### src/rtl/lfsr_rng_arbiter.sv
// Seeds, unlocks and shares an external 5-bit LFSR (taps s[4]^s[2]) between two requesters,
// returning a bounded random value per request by rejection sampling.
module lfsr_rng_arbiter #(
    parameter int MAX_TRIES = 31
) (
    input  logic       clk,
    input  logic       preset,
    input  logic       seed_we,
    input  logic [4:0] seed,
    input  logic [1:0] req,
    input  logic [4:0] limit0,
    input  logic [4:0] limit1,
    input  logic [4:0] lfsr_s,
    output logic       lfsr_li,
    output logic [4:0] lfsr_load,
    output logic [1:0] ack,
    output logic [4:0] value,
    output logic       forced,
    output logic       busy
);
    localparam logic [1:0] S_IDLE = 2'd0;
    localparam logic [1:0] S_LOAD = 2'd1;
    localparam logic [1:0] S_DRAW = 2'd2;
    localparam logic [1:0] S_RESP = 2'd3;
    localparam logic [5:0] MAX_C  = 6'(MAX_TRIES);

    logic [1:0] state_q, state_d;
    logic       li_q, li_d;
    logic [4:0] load_q, load_d;
    logic [1:0] ack_q, ack_d;
    logic [4:0] value_q, value_d;
    logic       forced_q, forced_d;
    logic       pend_q, pend_d;
    logic [4:0] hold_q, hold_d;
    logic       rr_q, rr_d;
    logic       g_q, g_d;
    logic [4:0] lim_q, lim_d;
    logic [5:0] try_q, try_d;

    logic       lock, gnt, seed_taken;
    logic [4:0] seed_use;

    assign lock     = (lfsr_s == 5'd0);
    assign seed_use = seed_we ? seed : hold_q;
    assign gnt      = (req == 2'b11) ? ~rr_q : req[1];

    always_comb begin
        state_d    = state_q;
        li_d       = 1'b0;
        load_d     = load_q;
        ack_d      = 2'b00;
        value_d    = value_q;
        forced_d   = 1'b0;
        pend_d     = pend_q;
        hold_d     = hold_q;
        rr_d       = rr_q;
        g_d        = g_q;
        lim_d      = lim_q;
        try_d      = try_q;
        seed_taken = 1'b0;
        case (state_q)
            S_IDLE: begin
                // While a reload is already in flight the LFSR still reads 0; just wait it out.
                if (lock) begin
                    if (!li_q) begin
                        li_d   = 1'b1;
                        load_d = 5'd1;
                    end
                end else if (seed_we || pend_q) begin
                    li_d       = 1'b1;
                    load_d     = (seed_use == 5'd0) ? 5'd1 : seed_use;
                    pend_d     = 1'b0;
                    seed_taken = 1'b1;
                    state_d    = S_LOAD;
                end else if (req != 2'b00) begin
                    g_d     = gnt;
                    lim_d   = gnt ? limit1 : limit0;
                    try_d   = 6'd0;
                    state_d = S_DRAW;
                end
            end
            S_LOAD: state_d = S_IDLE;
            S_DRAW: begin
                if (!req[g_q]) begin
                    state_d = S_IDLE;
                end else if (lock) begin
                    if (!li_q) begin
                        li_d   = 1'b1;
                        load_d = 5'd1;
                    end
                end else if (lim_q == 5'd0 || lfsr_s <= lim_q) begin
                    value_d    = lfsr_s - 5'd1;
                    ack_d[g_q] = 1'b1;
                    state_d    = S_RESP;
                end else begin
                    try_d = try_q + 6'd1;
                    if (try_d == MAX_C) begin
                        value_d    = 5'd0;
                        ack_d[g_q] = 1'b1;
                        forced_d   = 1'b1;
                        state_d    = S_RESP;
                    end
                end
            end
            default: begin
                rr_d    = g_q;
                state_d = S_IDLE;
            end
        endcase
        // A seed not consumed this cycle is parked; the newest one wins.
        if (seed_we && !seed_taken) begin
            pend_d = 1'b1;
            hold_d = seed;
        end
    end

    always_ff @(posedge clk or posedge preset) begin
        if (preset) begin
            state_q  <= S_IDLE;
            li_q     <= 1'b0;
            load_q   <= 5'd0;
            ack_q    <= 2'b00;
            value_q  <= 5'd0;
            forced_q <= 1'b0;
            pend_q   <= 1'b0;
            hold_q   <= 5'd0;
            rr_q     <= 1'b1;
            g_q      <= 1'b0;
            lim_q    <= 5'd0;
            try_q    <= 6'd0;
        end else begin
            state_q  <= state_d;
            li_q     <= li_d;
            load_q   <= load_d;
            ack_q    <= ack_d;
            value_q  <= value_d;
            forced_q <= forced_d;
            pend_q   <= pend_d;
            hold_q   <= hold_d;
            rr_q     <= rr_d;
            g_q      <= g_d;
            lim_q    <= lim_d;
            try_q    <= try_d;
        end
    end

    assign lfsr_li   = li_q;
    assign lfsr_load = load_q;
    assign ack       = ack_q;
    assign value     = value_q;
    assign forced    = forced_q;
    assign busy      = (state_q != S_IDLE);
endmodule

### config.mk
export PLATFORM = asap7
export DESIGN_NAME = lfsr_rng_arbiter
export DESIGN_NICKNAME = d
export VERILOG_FILES = /design/src/rtl/lfsr_rng_arbiter.sv
export SDC_FILE = /design/constraint.sdc
export NUM_CORES = 1
export LEC_CHECK = 0
export BUFFER_PORTS_ARGS = -buffer_cell BUFx2_ASAP7_75t_R
export CORE_ASPECT_RATIO = 0.8
export CORE_MARGIN = 1
export CORE_UTILIZATION = 56
export CORNER = TC
export CTS_CLUSTER_SIZE = 28
export DETAILED_ROUTE_END_ITERATION = 10
export GPL_ROUTABILITY_DRIVEN = 0
export PLACE_DENSITY_LB_ADDON = 0.25
export SLEW_MARGIN = 20
export SYNTH_ARGS = -nofsm -noshare
export SYNTH_HDL_FRONTEND = slang
export SYNTH_SLANG_ARGS = --single-unit
### constraint.sdc
# times in ps, capacitances in fF
create_clock -name clk -period 295 [get_ports clk]
set_input_delay 73.75 -clock clk [delete_from_list [all_inputs] [get_ports clk]]
set_output_delay 73.75 -clock clk [all_outputs]
set_load 1 [all_outputs]
; Word level (Yosys, flattened, before mapping)
; Index checks and enable logic that the tools add are counted.
; Widths: inputs -> output; s select.
[totals]
word_cells = 111
reg_bits = 35
output_inout_bits = 15
input_bits = 25
[op_classes]
bitwise_logic = 3
add_sub_neg = 2
eq_ne = 16
n_mux = 53
reduce_logical = 22
order_cmp = 3
[ops]
columns = operator, count
row1 = $mux 5, 10
row2 = $mux 6, 6
row3 = $mux 2, 12
row4 = $mux 1, 20
row5 = $reduce_and 4->1, 4
row6 = $logic_not 5->1, 3
row7 = $ne 2x2->1 const B, 7
row8 = $pmux 6 s2, 1
row9 = $reduce_bool 2->1, 6
row10 = $pmux 5 s2, 1
row11 = $ne 3x3->1 const B, 3
row12 = $reduce_and 7->1, 1
row13 = $add 6x1->6 const B, 1
row14 = $eq 6x5->1 const B, 1
row15 = $le 5x5->1, 1
row16 = $sub 5x1->5 const B, 1
row17 = $eq 2x2->1 const B, 2
row18 = $ne 4x4->1 const B, 1
row19 = $pmux 2 s2, 1
row20 = $not 1->1, 3
row21 = $reduce_and 3->1, 1
row22 = $reduce_or 3->1, 1
row23 = $eq 2x1->1 const B, 1
row24 = $logic_and 1x1->1, 2
row25 = other kinds (8), 9

; Depth between registers and ports, before layout
; Gate-level depths: netlist of the first run.
[logic_depth]
word_depth = 9
mapped_depth = 7
depth_no_buf = 6

; Worst setup path before layout of the first run
; OpenSTA, ideal clock, no wires.
[synth_timing]
path_type = input to register
start = input port lfsr_s[4]
end = register lim_q[4]
t_arrival_ps = 257.8
setup_slack_ps = 11.4
setup_ps = 25.8
path_stages = 5
n_path_buf = 1
cell_sequence = OR5x2 > AND5x1 > BUFx2 > OA211x2 > AOI21x1
[synth_via]
elab_chain_cells = 3
[synth_lines]
columns = item, line
row1 = "start, declared", 13  ; input logic [4:0] lfsr_s,
row2 = $logic_not 5->1, 43  ; assign lock = (lfsr_s == 5'd0);
row3 = $not 1->1 (no source line), n/a
row4 = $reduce_and 4->1 (no source line), n/a
row5 = "end signal, assigned", 142  ; lim_q <= lim_d;
row6 = "end, declared", 37  ; logic [4:0] lim_q, lim_d;
; No other way between the ends.
; A chain may end at the register's enable or synchronous reset.

; Worst setup path in the final report of the first run
[layout_timing]
start = register state_q[0]
end = register try_q[3]
[layout_via]
elab_chain_cells = 3
word_cells_on_any_way = 11
[layout_lines]
columns = item, line
row1 = "start, declared", 27  ; logic [1:0] state_q, state_d;
row2 = "start signal, assigned", 132  ; state_q <= state_d;
row3 = $eq 2x2->1 or $logic_not 2->1 (tied branches), 61  ; case (state_q)
row4 = $ne 2x2->1 (no source line) or $reduce_bool 2->1 (tied branches), n/a
row5 = $reduce_and 7->1 (no source line), n/a
row6 = "end signal, assigned", 143  ; try_q <= try_d;
row7 = "end, declared", 38  ; logic [5:0] try_q, try_d;
; Several ways; a longest one is shown, not always the timed one.

==> results of run 1 <==
-- registers in the layout, indices dropped and copies added (netlist names) --
signal	cells
ack	2
forced	1
g_q	1
hold_q	5
lfsr_li	1
lfsr_load	5
lim_q	5
pend_q	1
rr_q	1
state_q	2
try_q	6
value	5
-- layer usage --
metal | wire (um) | global-route usage (%) | up-vias
M4 | 65 | 2.91 | 22
M1 | - | - | 864
M2 | 200 | 18.7 | 1187
M5 | 21 | 2.67 | 0
M6 | 0 | 0 | 0
M7 | 0 | 0 | -
M3 | 242 | 15.0 | 136
-- worst min-delay path by stage --
stage | startpoint | cells past startpoint | end
after floorplan | lfsr_load[1]$_DFFE_PP0P_ | 1 | lfsr_load[1]$_DFFE_PP0P_
after global placement | lfsr_load[2]$_DFFE_PP0P_ | 1 | lfsr_load[2]$_DFFE_PP0P_
after detailed placement | lfsr_load[3]$_DFFE_PP0P_ | 1 | lfsr_load[3]$_DFFE_PP0P_
after CTS | seed[0] | 2 | hold_q[0]$_DFFE_PP0P_
after global routing | seed[0] | 2 | hold_q[0]$_DFFE_PP0P_
final | preset | 2 | lfsr_load[1]$_DFFE_PP0P_
-- cell type report --
| cell class | count | area share [%] |
|---|---|---|
| multi-input combinational | 131 | 37.3 |
| sequential | 35 | 36.5 |
| timing repair buffer | 57 | 12.5 |
| inverter | 38 | 4.65 |
| tie | 35 | 4.21 |
| tap | 46 | 3.69 |
| clock buffer | 6 | 1.20 |
-- per-stage QoR --
step / hold slack, ps / cells / area, um2
detailed placement: 57.5 / 342 / 35.9
floorplan: 55.1 / 244 / 30.4
global placement: 57.1 / 342 / 35.9
CTS: 44.0 / 348 / 36.3
global route: 41.3 / 348 / 36.3
finish: 44.3 / 348 / 36.3
-- synthesized netlist by cell type (4+ instances only) --
cell         count  area [um2]
NAND2x1         20        1.75
OR3x1            8       0.700
AND5x1           5       0.583
AND3x1           9       0.787
OA21x2          12        1.22
AOI21x1          8       0.933
OA211x2          9        1.05
AO21x1          15        1.31
DFFASRHQNx1     35        13.3
AND4x1           5       0.510
NOR2x1           7       0.612
OAI22x1          4       0.583
INVx1           37        1.62
AND2x2           9       0.787
BUFx2            4       0.292
-- logic make-up after synthesis --
kind of cell / Yosys count / synth area share [%]
simple gates: 70 / 22.4
xor+xnor: 3 / 1.66
other cells: 1 / 0.151
compound gates: 58 / 22.7
buf+inv: 43 / 7.16
flops: 35 / 45.9
-- power breakdown --
| part | internal [mW] | leakage, nW | total, mW | switching, mW |
|---|---|---|---|---|
| clock network | 0.0207 | 0.409 | 0.0616 | 0.0409 |
| registers | 0.207 | 5.91 | 0.252 | 0.0448 |
| logic | 0.148 | 18.6 | 0.301 | 0.152 |
| total | 0.376 | 24.9 | 0.614 | 0.238 |
==> summary.txt, run 1 <==
Global route
  • Largest net degree at the start of global routing: 23
  • First-pass GRT wire length: 862 um
  • Vias in the first global route: 1,974
  • GRT Util Overall: 7.97%
  • Global route total overflow: 0

Power and ir drop
  • Worst vdd ir: 5.50 mV
  • Pwr dens: between 15,000 and 20,000 mW/mm2
  • P_leak: 24.9 nW
  • Overall power: 614 uW

Critical path
  • R2R setup slack: 30 ps
  • Crit start category: register
  • Worst r2r src: state_q[0]$_DFFE_PP0P_
  • Critical path arrival: roughly 300 ps
  • R2R depth: 6
  • Setup CP Type: register to register
  • Worst setup EP type: register
  • Crit path cell chain: AND2x2 > AND5x1 > AOI21x1 > INVx3 > AND5x1 > AO21x1
  • Crit path max-delay family: simple AND/OR/NAND/NOR gates
  • Worst Setup EP: try_q[3]$_DFFE_PP0P_
  • CP max FO: 6
  • WP buf/inv: 1
  • Reg2reg end: try_q[3]$_DFFE_PP0P_
  • Critical path depth in cells: 6
  • Max incr delay on CP: 65 ps
  • Worst Setup SP: state_q[0]$_DFFE_PP0P_
  • Crit path required time: 328 ps
  • CP dominant cell by count: AND5x1
  • Critical path's slowest cell: DFFASRHQNx1

Yosys
  • #FFs+latches synth: 35
  • Syn Inst Count: 210
  • Post-synth cell types: 31
  • Async S/R FF share, synth: 100%
  • Syn Area/Cell: around 0.14 um2
  • Mapped cell area: 28.9 um2
  • Sequential share of the synthesized area: between 40% and 50%
  • Main flop type after synthesis: DFFASRHQNx1
  • Ys Warns: 1

Clocking
  • Root Buffer Master: BUFx2
  • Clock sink count: 35
  • CTS Hold Bufs: 0
  • CTS Buffer Depth: 2
  • Clk Latency, worst-skew pair: a little under 50 ps
  • H-Tree Depth: 2
  • TritonCTS Buffers: 5
  • Post-CTS Setup Inserts: 0
  • Cts repair resizes: 0
  • Clock-pin slew of the registers on the worst-case setup and hold paths: slightly below 30 ps
  • TritonCTS clock tree: done

Floorplan
  • I/O pin count: 40
  • Die W: ~10 um
  • Row count: 23
  • Die Ht: 8.43 um
  • Die area: 84.6 um2
  • Initial Util: between 50% and 60%
  • Core area: a little under 50 um2

Final layout
  • Area Overhead vs Synth: 25.7%
  • Diode count: 0
  • Register area: 13.3 um2
  • Most common cell after layout, fill and taps aside: BUFx2
  • FILL cells: 286
  • Final nets: 328
  • Most frequent cells in the layout: BUFx2, INVx1, DFFASRHQNx1, TIEHIx1, NAND2x1
  • Util after Layout: between 70% and 80%
  • Share of cells above drive strength 1: 34.8%
  • Area of the multi-input gates: 13.5 um2

STA
  • Final setup violating endpoints: 0
  • Final worst path period share: about 90%
  • Fmax: approximately 3800 MHz
  • Unrepaired setup endpoints after global routing: no
  • Clock skew: 4.01 ps
  • Fin worst setup slack: 30.0 ps
  • Fin. Hold Viols: 0
  • Max-slew headroom: between 60% and 70%
  • Total Neg Setup Slack: 0 ps
  • Worst-margin pin slew: about 120 ps
  • Min cycle time layout: 265 ps
  • Fin. max-slew vios: 0

Status
  • Status: finished, final reports clean

Routing
  • Iter 0 DRT Violations: 26
  • Final wirelength: about 530 um
  • Residual DRC count: 0
  • Pre-antenna DRT Iters: 3
  • Via density: between 6 and 7
  • Via Count: 2,209
  • Final ANT Viol Nets: 0
  • Routed WL per cell: 1.52 um

Job
  • Max Cap Violations: 0

Hold path
  • Worst hold path class: primary input to asynchronous set/reset pin

Placed design
  • HPWL Detailed: ~440 um
  • Dpl ws: -14.3 ps
  • IO buf count: 39
No activity file was read; power rests on OpenSTA's default activity.
==> inputs of run 2 (changes only) <==
- PLACE_DENSITY_LB_ADDON: 0.25 -> 0.15
==> run 2 against run 1 <==
Setup slack improved by 1.1 ps. Non-clock buffer count unchanged. Power increased by 3.9%. Sequential cell count unchanged. Die area unchanged. Critical endpoint unchanged.
==> summary.txt, run 2 (synthesis gave the netlist of run 1 again) <==
Status
  • Status: finished, final reports clean

Final layout
  • Biggest register: try_q
  • Area Overhead vs Synth: 26.7%
  • Diode count: 0
  • Most frequent cells in the layout: BUFx2, INVx1, DFFASRHQNx1, TIEHIx1, NAND2x1
  • Share of cells above drive strength 1: 35.0%
  • Max FFs per register: 6
  • Most common cell after layout, fill and taps aside: BUFx2
  • FILL cells: 295
  • Final nets: 328
  • Finished Layout Cells: 349
  • Area of the multi-input gates: 13.5 um2
  • Register area: 13.3 um2

Critical path
  • Crit path cell chain: AND2x2 > AND5x1 > AOI21x1 > INVx3 > AND5x1 > AO21x1
  • Crit path required time: 329 ps
  • Setup CP Type: register to register
  • WP buf/inv: 1
  • Worst setup EP type: register
  • CP max FO: 6
  • Critical path arrival: 298 ps
  • Crit path max-delay family: simple AND/OR/NAND/NOR gates
  • Max incr delay on CP: approximately 65 ps
  • Critical path's slowest cell: DFFASRHQNx1
  • Crit start category: register
  • CP dominant cell by count: AND5x1

Clocking
  • Clk Latency, worst-skew pair: 52 ps
  • TritonCTS Buffers: 5
  • Clock-pin slew of the registers on the worst-case setup and hold paths: 33 ps
  • Post-CTS Setup Inserts: 0
  • Clock sink count: 35
  • CTS Buffer Depth: 2
  • Cts repair resizes: 0
  • H-Tree Depth: 2
  • Root Buffer Master: BUFx2
  • TritonCTS clock tree: done
  • CTS Hold Bufs: 0

Global route
  • Largest net degree at the start of global routing: 26
  • First-pass GRT wire length: 911 um
  • Vias in the first global route: about 2,100
  • GRT Util Overall: 8.44%
  • Global route total overflow: 0

Power and ir drop
  • Overall power: 638 uW
  • P_leak: 25.5 nW
  • Worst vdd ir: 6.57 mV
  • Pwr dens: roughly 17,000 mW/mm2

STA
  • Clock skew: 5.28 ps
  • Worst-margin pin slew: 90.8 ps
  • Fin. max-slew vios: 0
  • Min cycle time layout: between 200 and 300 ps
  • Fin. Hold Viols: 0
  • Final worst path period share: 89.5%
  • Max-slew headroom: 71.6%
  • Final setup violating endpoints: 0
  • Hold slack: 34.4 ps
  • Fmax: 3790 MHz
  • Unrepaired setup endpoints after global routing: no

Routing
  • Via Count: 2,219
  • Final wirelength: about 550 um
  • Pre-antenna DRT Iters: 2
  • Residual DRC count: 0
  • Iter 0 DRT Violations: 46
  • Via density: 6.36
  • Final ANT Viol Nets: 0
  • Routed WL per cell: 1.57 um

Job
  • Max Cap Violations: 0

Hold path
  • Worst hold path class: primary input to asynchronous set/reset pin

Placed design
  • IO buf count: 39
  • Inst Count DP: 342
  • HPWL Detailed: between 400 and 500 um

Floorplan
  • Die area: 84.6 um2
  • I/O pin count: 40
  • Core area: approximately 50 um2
  • Die Ht: 8.43 um
  • Row count: 23
  • Die W: 10.0 um
  • Initial Util: 58.3%
-- run 2: cell count changes in the layout (fill, tap and decap cells not counted) --
cell    previous run  this run
BUFx8              0         1
BUFx2             45        44
BUFx10             0         1
-- run 2: path summary, 6_finish.rpt --
check | startpoint | end | slack [ps] | cells after the start
worst max-delay path | state_q[0]$_DFFE_PP0P_ | try_q[3]$_DFFE_PP0P_ | 31 | 6
worst min-delay path | preset | value[1]$_DFFE_PP0P_ | 34 | 2
worst max register to register | state_q[0]$_DFFE_PP0P_ | try_q[3]$_DFFE_PP0P_ | 31 | 6
worst min register to register | lfsr_load[3]$_DFFE_PP0P_ | lfsr_load[3]$_DFFE_PP0P_ | 56 | 1
max in group asynchronous | preset | try_q[0]$_DFFE_PP0P_ | 165 | 3
min in group clk | seed[0] | hold_q[0]$_DFFE_PP0P_ | 42 | 2
-- run 2: where the power goes --
| group | internal, mW | switching (mW) |
|---|---|---|
| Combinational | 0.148 | 0.149 |
| Sequential | 0.207 | 0.0475 |
| Clock | 0.0428 | 0.0440 |
| Total | 0.398 | 0.240 |
-- run 2: stage by stage --
stage	setup slack, ps	TNS, ps	area, um2	utilization, %
3_5_place_dp	-7.99	-50.1	35.9	72.4
3_3_place_gp	-5.32	-27.1	35.9	72.4
2_1_floorplan	11.4	0	30.4	-
5_1_grt	24.1	0	36.7	73.9
4_1_cts	32.2	0	36.7	73.9
6_report	31.1	0	36.7	73.9
-- run 2: area by class of cell --
type,instances,area share (%)
clock buffer,7,2.03
multi-input combinational,131,37.0
sequential,35,36.2
tie,35,4.18
timing repair buffer,57,12.4
tap,46,3.66
inverter,38,4.61
-- run 2: worst reg2reg max path, stage by stage (launching register included) --
cell,delay [ps]
DFFASRHQNx1,65
AND2x2,31
AND5x1,48
AOI21x1,23
INVx3,21
AND5x1,43
AO21x1,18
-- run 2: per-layer routing --
layer | GRT usage [%] | wire length [um] | vias to the layer above
M7 | 0 | 0 | -
M5 | 2.82 | 22 | 0
M4 | 3.40 | 74 | 22
M1 | - | - | 865
M2 | 19.7 | 201 | 1172
M3 | 15.8 | 250 | 160
M6 | 0 | 0 | 0
==> inputs of run 3 (changes only) <==
--- a/config.mk
+++ b/config.mk
@@ -9,5 +9,5 @@
 export CORE_ASPECT_RATIO = 0.8
 export CORE_MARGIN = 1
-export CORE_UTILIZATION = 56
+export CORE_UTILIZATION = 50
 export CORNER = TC
 export CTS_CLUSTER_SIZE = 28
==> constraint.sdc (replaced) <==
# times in ps, capacitances in fF
create_clock -name clk -period 295 [get_ports clk]
set_input_delay 44.25 -clock clk [delete_from_list [all_inputs] [get_ports clk]]
set_output_delay 44.25 -clock clk [all_outputs]
set_load 1 [all_outputs]
==> run 3 against run 2 <==
Global-route usage is 0.53 points lower. Via count hardly changed. Register-to-register slack worse by 6 ps. Sequential power hardly changed. Routed wire length is 1.6% higher.
==> summary.txt, run 3 (synthesis gave the netlist of run 1 again) <==
Final layout
  • Share of cells above drive strength 1: about 33%
  • Most common cell after layout, fill and taps aside: BUFx2
  • Max FFs per register: 6
  • Area Overhead vs Synth: 24.1%
  • Biggest register: try_q
  • Design area: 35.9 um2
  • FILL cells: just over 300
  • Util after Layout: about 66%
  • Diode count: 0
  • Final nets: 320
  • Most frequent cells in the layout: BUFx2, INVx1, DFFASRHQNx1, TIEHIx1, NAND2x1

Floorplan
  • Row count: 24
  • Die Ht: 8.80 um
  • Initial Util: 53.0%
  • Core area: ~55 um2
  • Die area: around 92 um2
  • I/O pin count: 40
  • Die W: 10.5 um

Clocking
  • Cts repair resizes: 0
  • Root Buffer Master: BUFx2
  • TritonCTS Buffers: 5
  • Post-CTS Setup Inserts: 0
  • H-Tree Depth: 2
  • Clock sink count: 35
  • Clk Latency, worst-skew pair: between 50 and 60 ps
  • CTS Hold Bufs: 0
  • Clock-pin slew of the registers on the worst-case setup and hold paths: 37 ps
  • CTS Buffer Depth: 2
  • TritonCTS clock tree: done

STA
  • Min cycle time layout: ~270 ps
  • Final setup violating endpoints: 0
  • Clock skew: 5.94 ps
  • Fin. Hold Viols: 0
  • Max-slew headroom: between 60% and 70%
  • Final worst path period share: 91.5%
  • Fmax: about 3700 MHz
  • Unrepaired setup endpoints after global routing: no
  • Fin worst setup slack: 25.1 ps
  • Worst-margin pin slew: 99.4 ps
  • Fin. max-slew vios: 0
  • Total Neg Setup Slack: 0 ps

Critical path
  • Crit start category: register
  • Crit path required time: ~330 ps
  • Critical path's slowest cell: DFFASRHQNx1
  • Crit path max-delay family: simple AND/OR/NAND/NOR gates
  • Critical path arrival: between 300 and 400 ps
  • Crit path cell chain: AND2x2 > AND5x1 > AOI21x1 > INVx3 > AND5x1 > AO21x1
  • Max incr delay on CP: 67 ps
  • CP max FO: 6
  • Worst setup EP type: register
  • WP buf/inv: 1
  • Setup CP Type: register to register
  • CP dominant cell by count: AND5x1

Power and ir drop
  • P_leak: roughly 24 nW
  • Overall power: 625 uW
  • Internal Pwr Total: 379 uW
  • Sw Ratio: 39.3%
  • Worst vdd ir: 3.41 mV
  • Seq pwr share: 40.8%
  • Comb pwr share: a little under half
  • Pwr dens: roughly 17,000 mW/mm2
  • Clk pwr share: around 14%
  • P_sw: 246 uW

Routing
  • Residual DRC count: 0
  • Iter 0 DRT Violations: between 60 and 70
  • Pre-antenna DRT Iters: 4
  • Final wirelength: around 560 um
  • Routed WL per cell: 1.62 um
  • Final ANT Viol Nets: 0
  • Via density: between 6 and 7
  • Via Count: 2,221

Job
  • Max Cap Violations: 0

Global route
  • First-pass GRT wire length: 930 um
  • Largest net degree at the start of global routing: 25
  • Global route total overflow: 0
  • GRT Util Overall: 7.92%
  • Vias in the first global route: roughly 2,000

Placed design
  • IO buf count: 39
  • HPWL Detailed: 455 um
  • Dpl ws: between 8 and 9 ps
  • DP Area: ~35 um2

Status
  • Status: finished, final reports clean

Hold path
  • Worst hold path class: primary input to asynchronous set/reset pin
==> run 3: cell count changes in the layout (fill, tap and decap cells not counted) <==
cell / delta
BUFx8: -1
BUFx3: -6
INVx4: +2
BUFx6f: -2
==> run 3: cell type report <==
type | count | area [um2] | area share, %
Timing Repair Buffer | 49 | 3.72 | 10.4
Clock inverter | 2 | 0.175 | 0.487
Inverter | 38 | 1.69 | 4.71
Tie cell | 35 | 1.53 | 4.26
Multi-Input combinational cell | 131 | 13.5 | 37.7
Clock buffer | 6 | 0.569 | 1.58
Tap cell | 48 | 1.40 | 3.90
Sequential cell | 35 | 13.3 | 37.0
==> run 3: power by group through the flow <==
stage               Sequential (mW)  Combinational [mW]  Clock [mW]
floorplan                     0.254               0.220           0
global placement              0.258               0.283           0
detailed placement            0.260               0.285           0
CTS                           0.255               0.286      0.0854
global route                  0.259               0.301      0.0898
finish                        0.255               0.285      0.0852
==> run 3: path summary, 6_finish.rpt <==
check	from	endpoint	slack [ps]	depth (start not counted)
min	preset	lfsr_load[0]$_DFFE_PP0P_	3	2
max reg2reg	state_q[0]$_DFFE_PP0P_	try_q[3]$_DFFE_PP0P_	25	6
max in group asynchronous	preset	lim_q[2]$_DFFE_PP0P_	197	3
max	state_q[0]$_DFFE_PP0P_	try_q[3]$_DFFE_PP0P_	25	6
min in group clk	seed[3]	hold_q[3]$_DFFE_PP0P_	9	2
min reg2reg	lfsr_load[3]$_DFFE_PP0P_	lfsr_load[3]$_DFFE_PP0P_	56	1
==> run 3: layer usage <==
metal / GRT usage [%] / up-vias / wire (um)
M1: - / 850 / -
M2: 18.8 / 1208 / 227
M3: 13.8 / 136 / 241
M4: 2.95 / 27 / 63
M5: 3.56 / 0 / 26
M6: 0 / 0 / 0
M7: 0 / - / 0
==> run 3: through the flow <==
| stage | hold slack [ps] | cells |
|---|---|---|
| after floorplan | 52.0 | 244 |
| after global placement | 56.9 | 336 |
| after detailed placement | 57.7 | 336 |
| after CTS | 4.02 | 344 |
| after global routing | 2.45 | 344 |
| final | 2.96 | 344 |
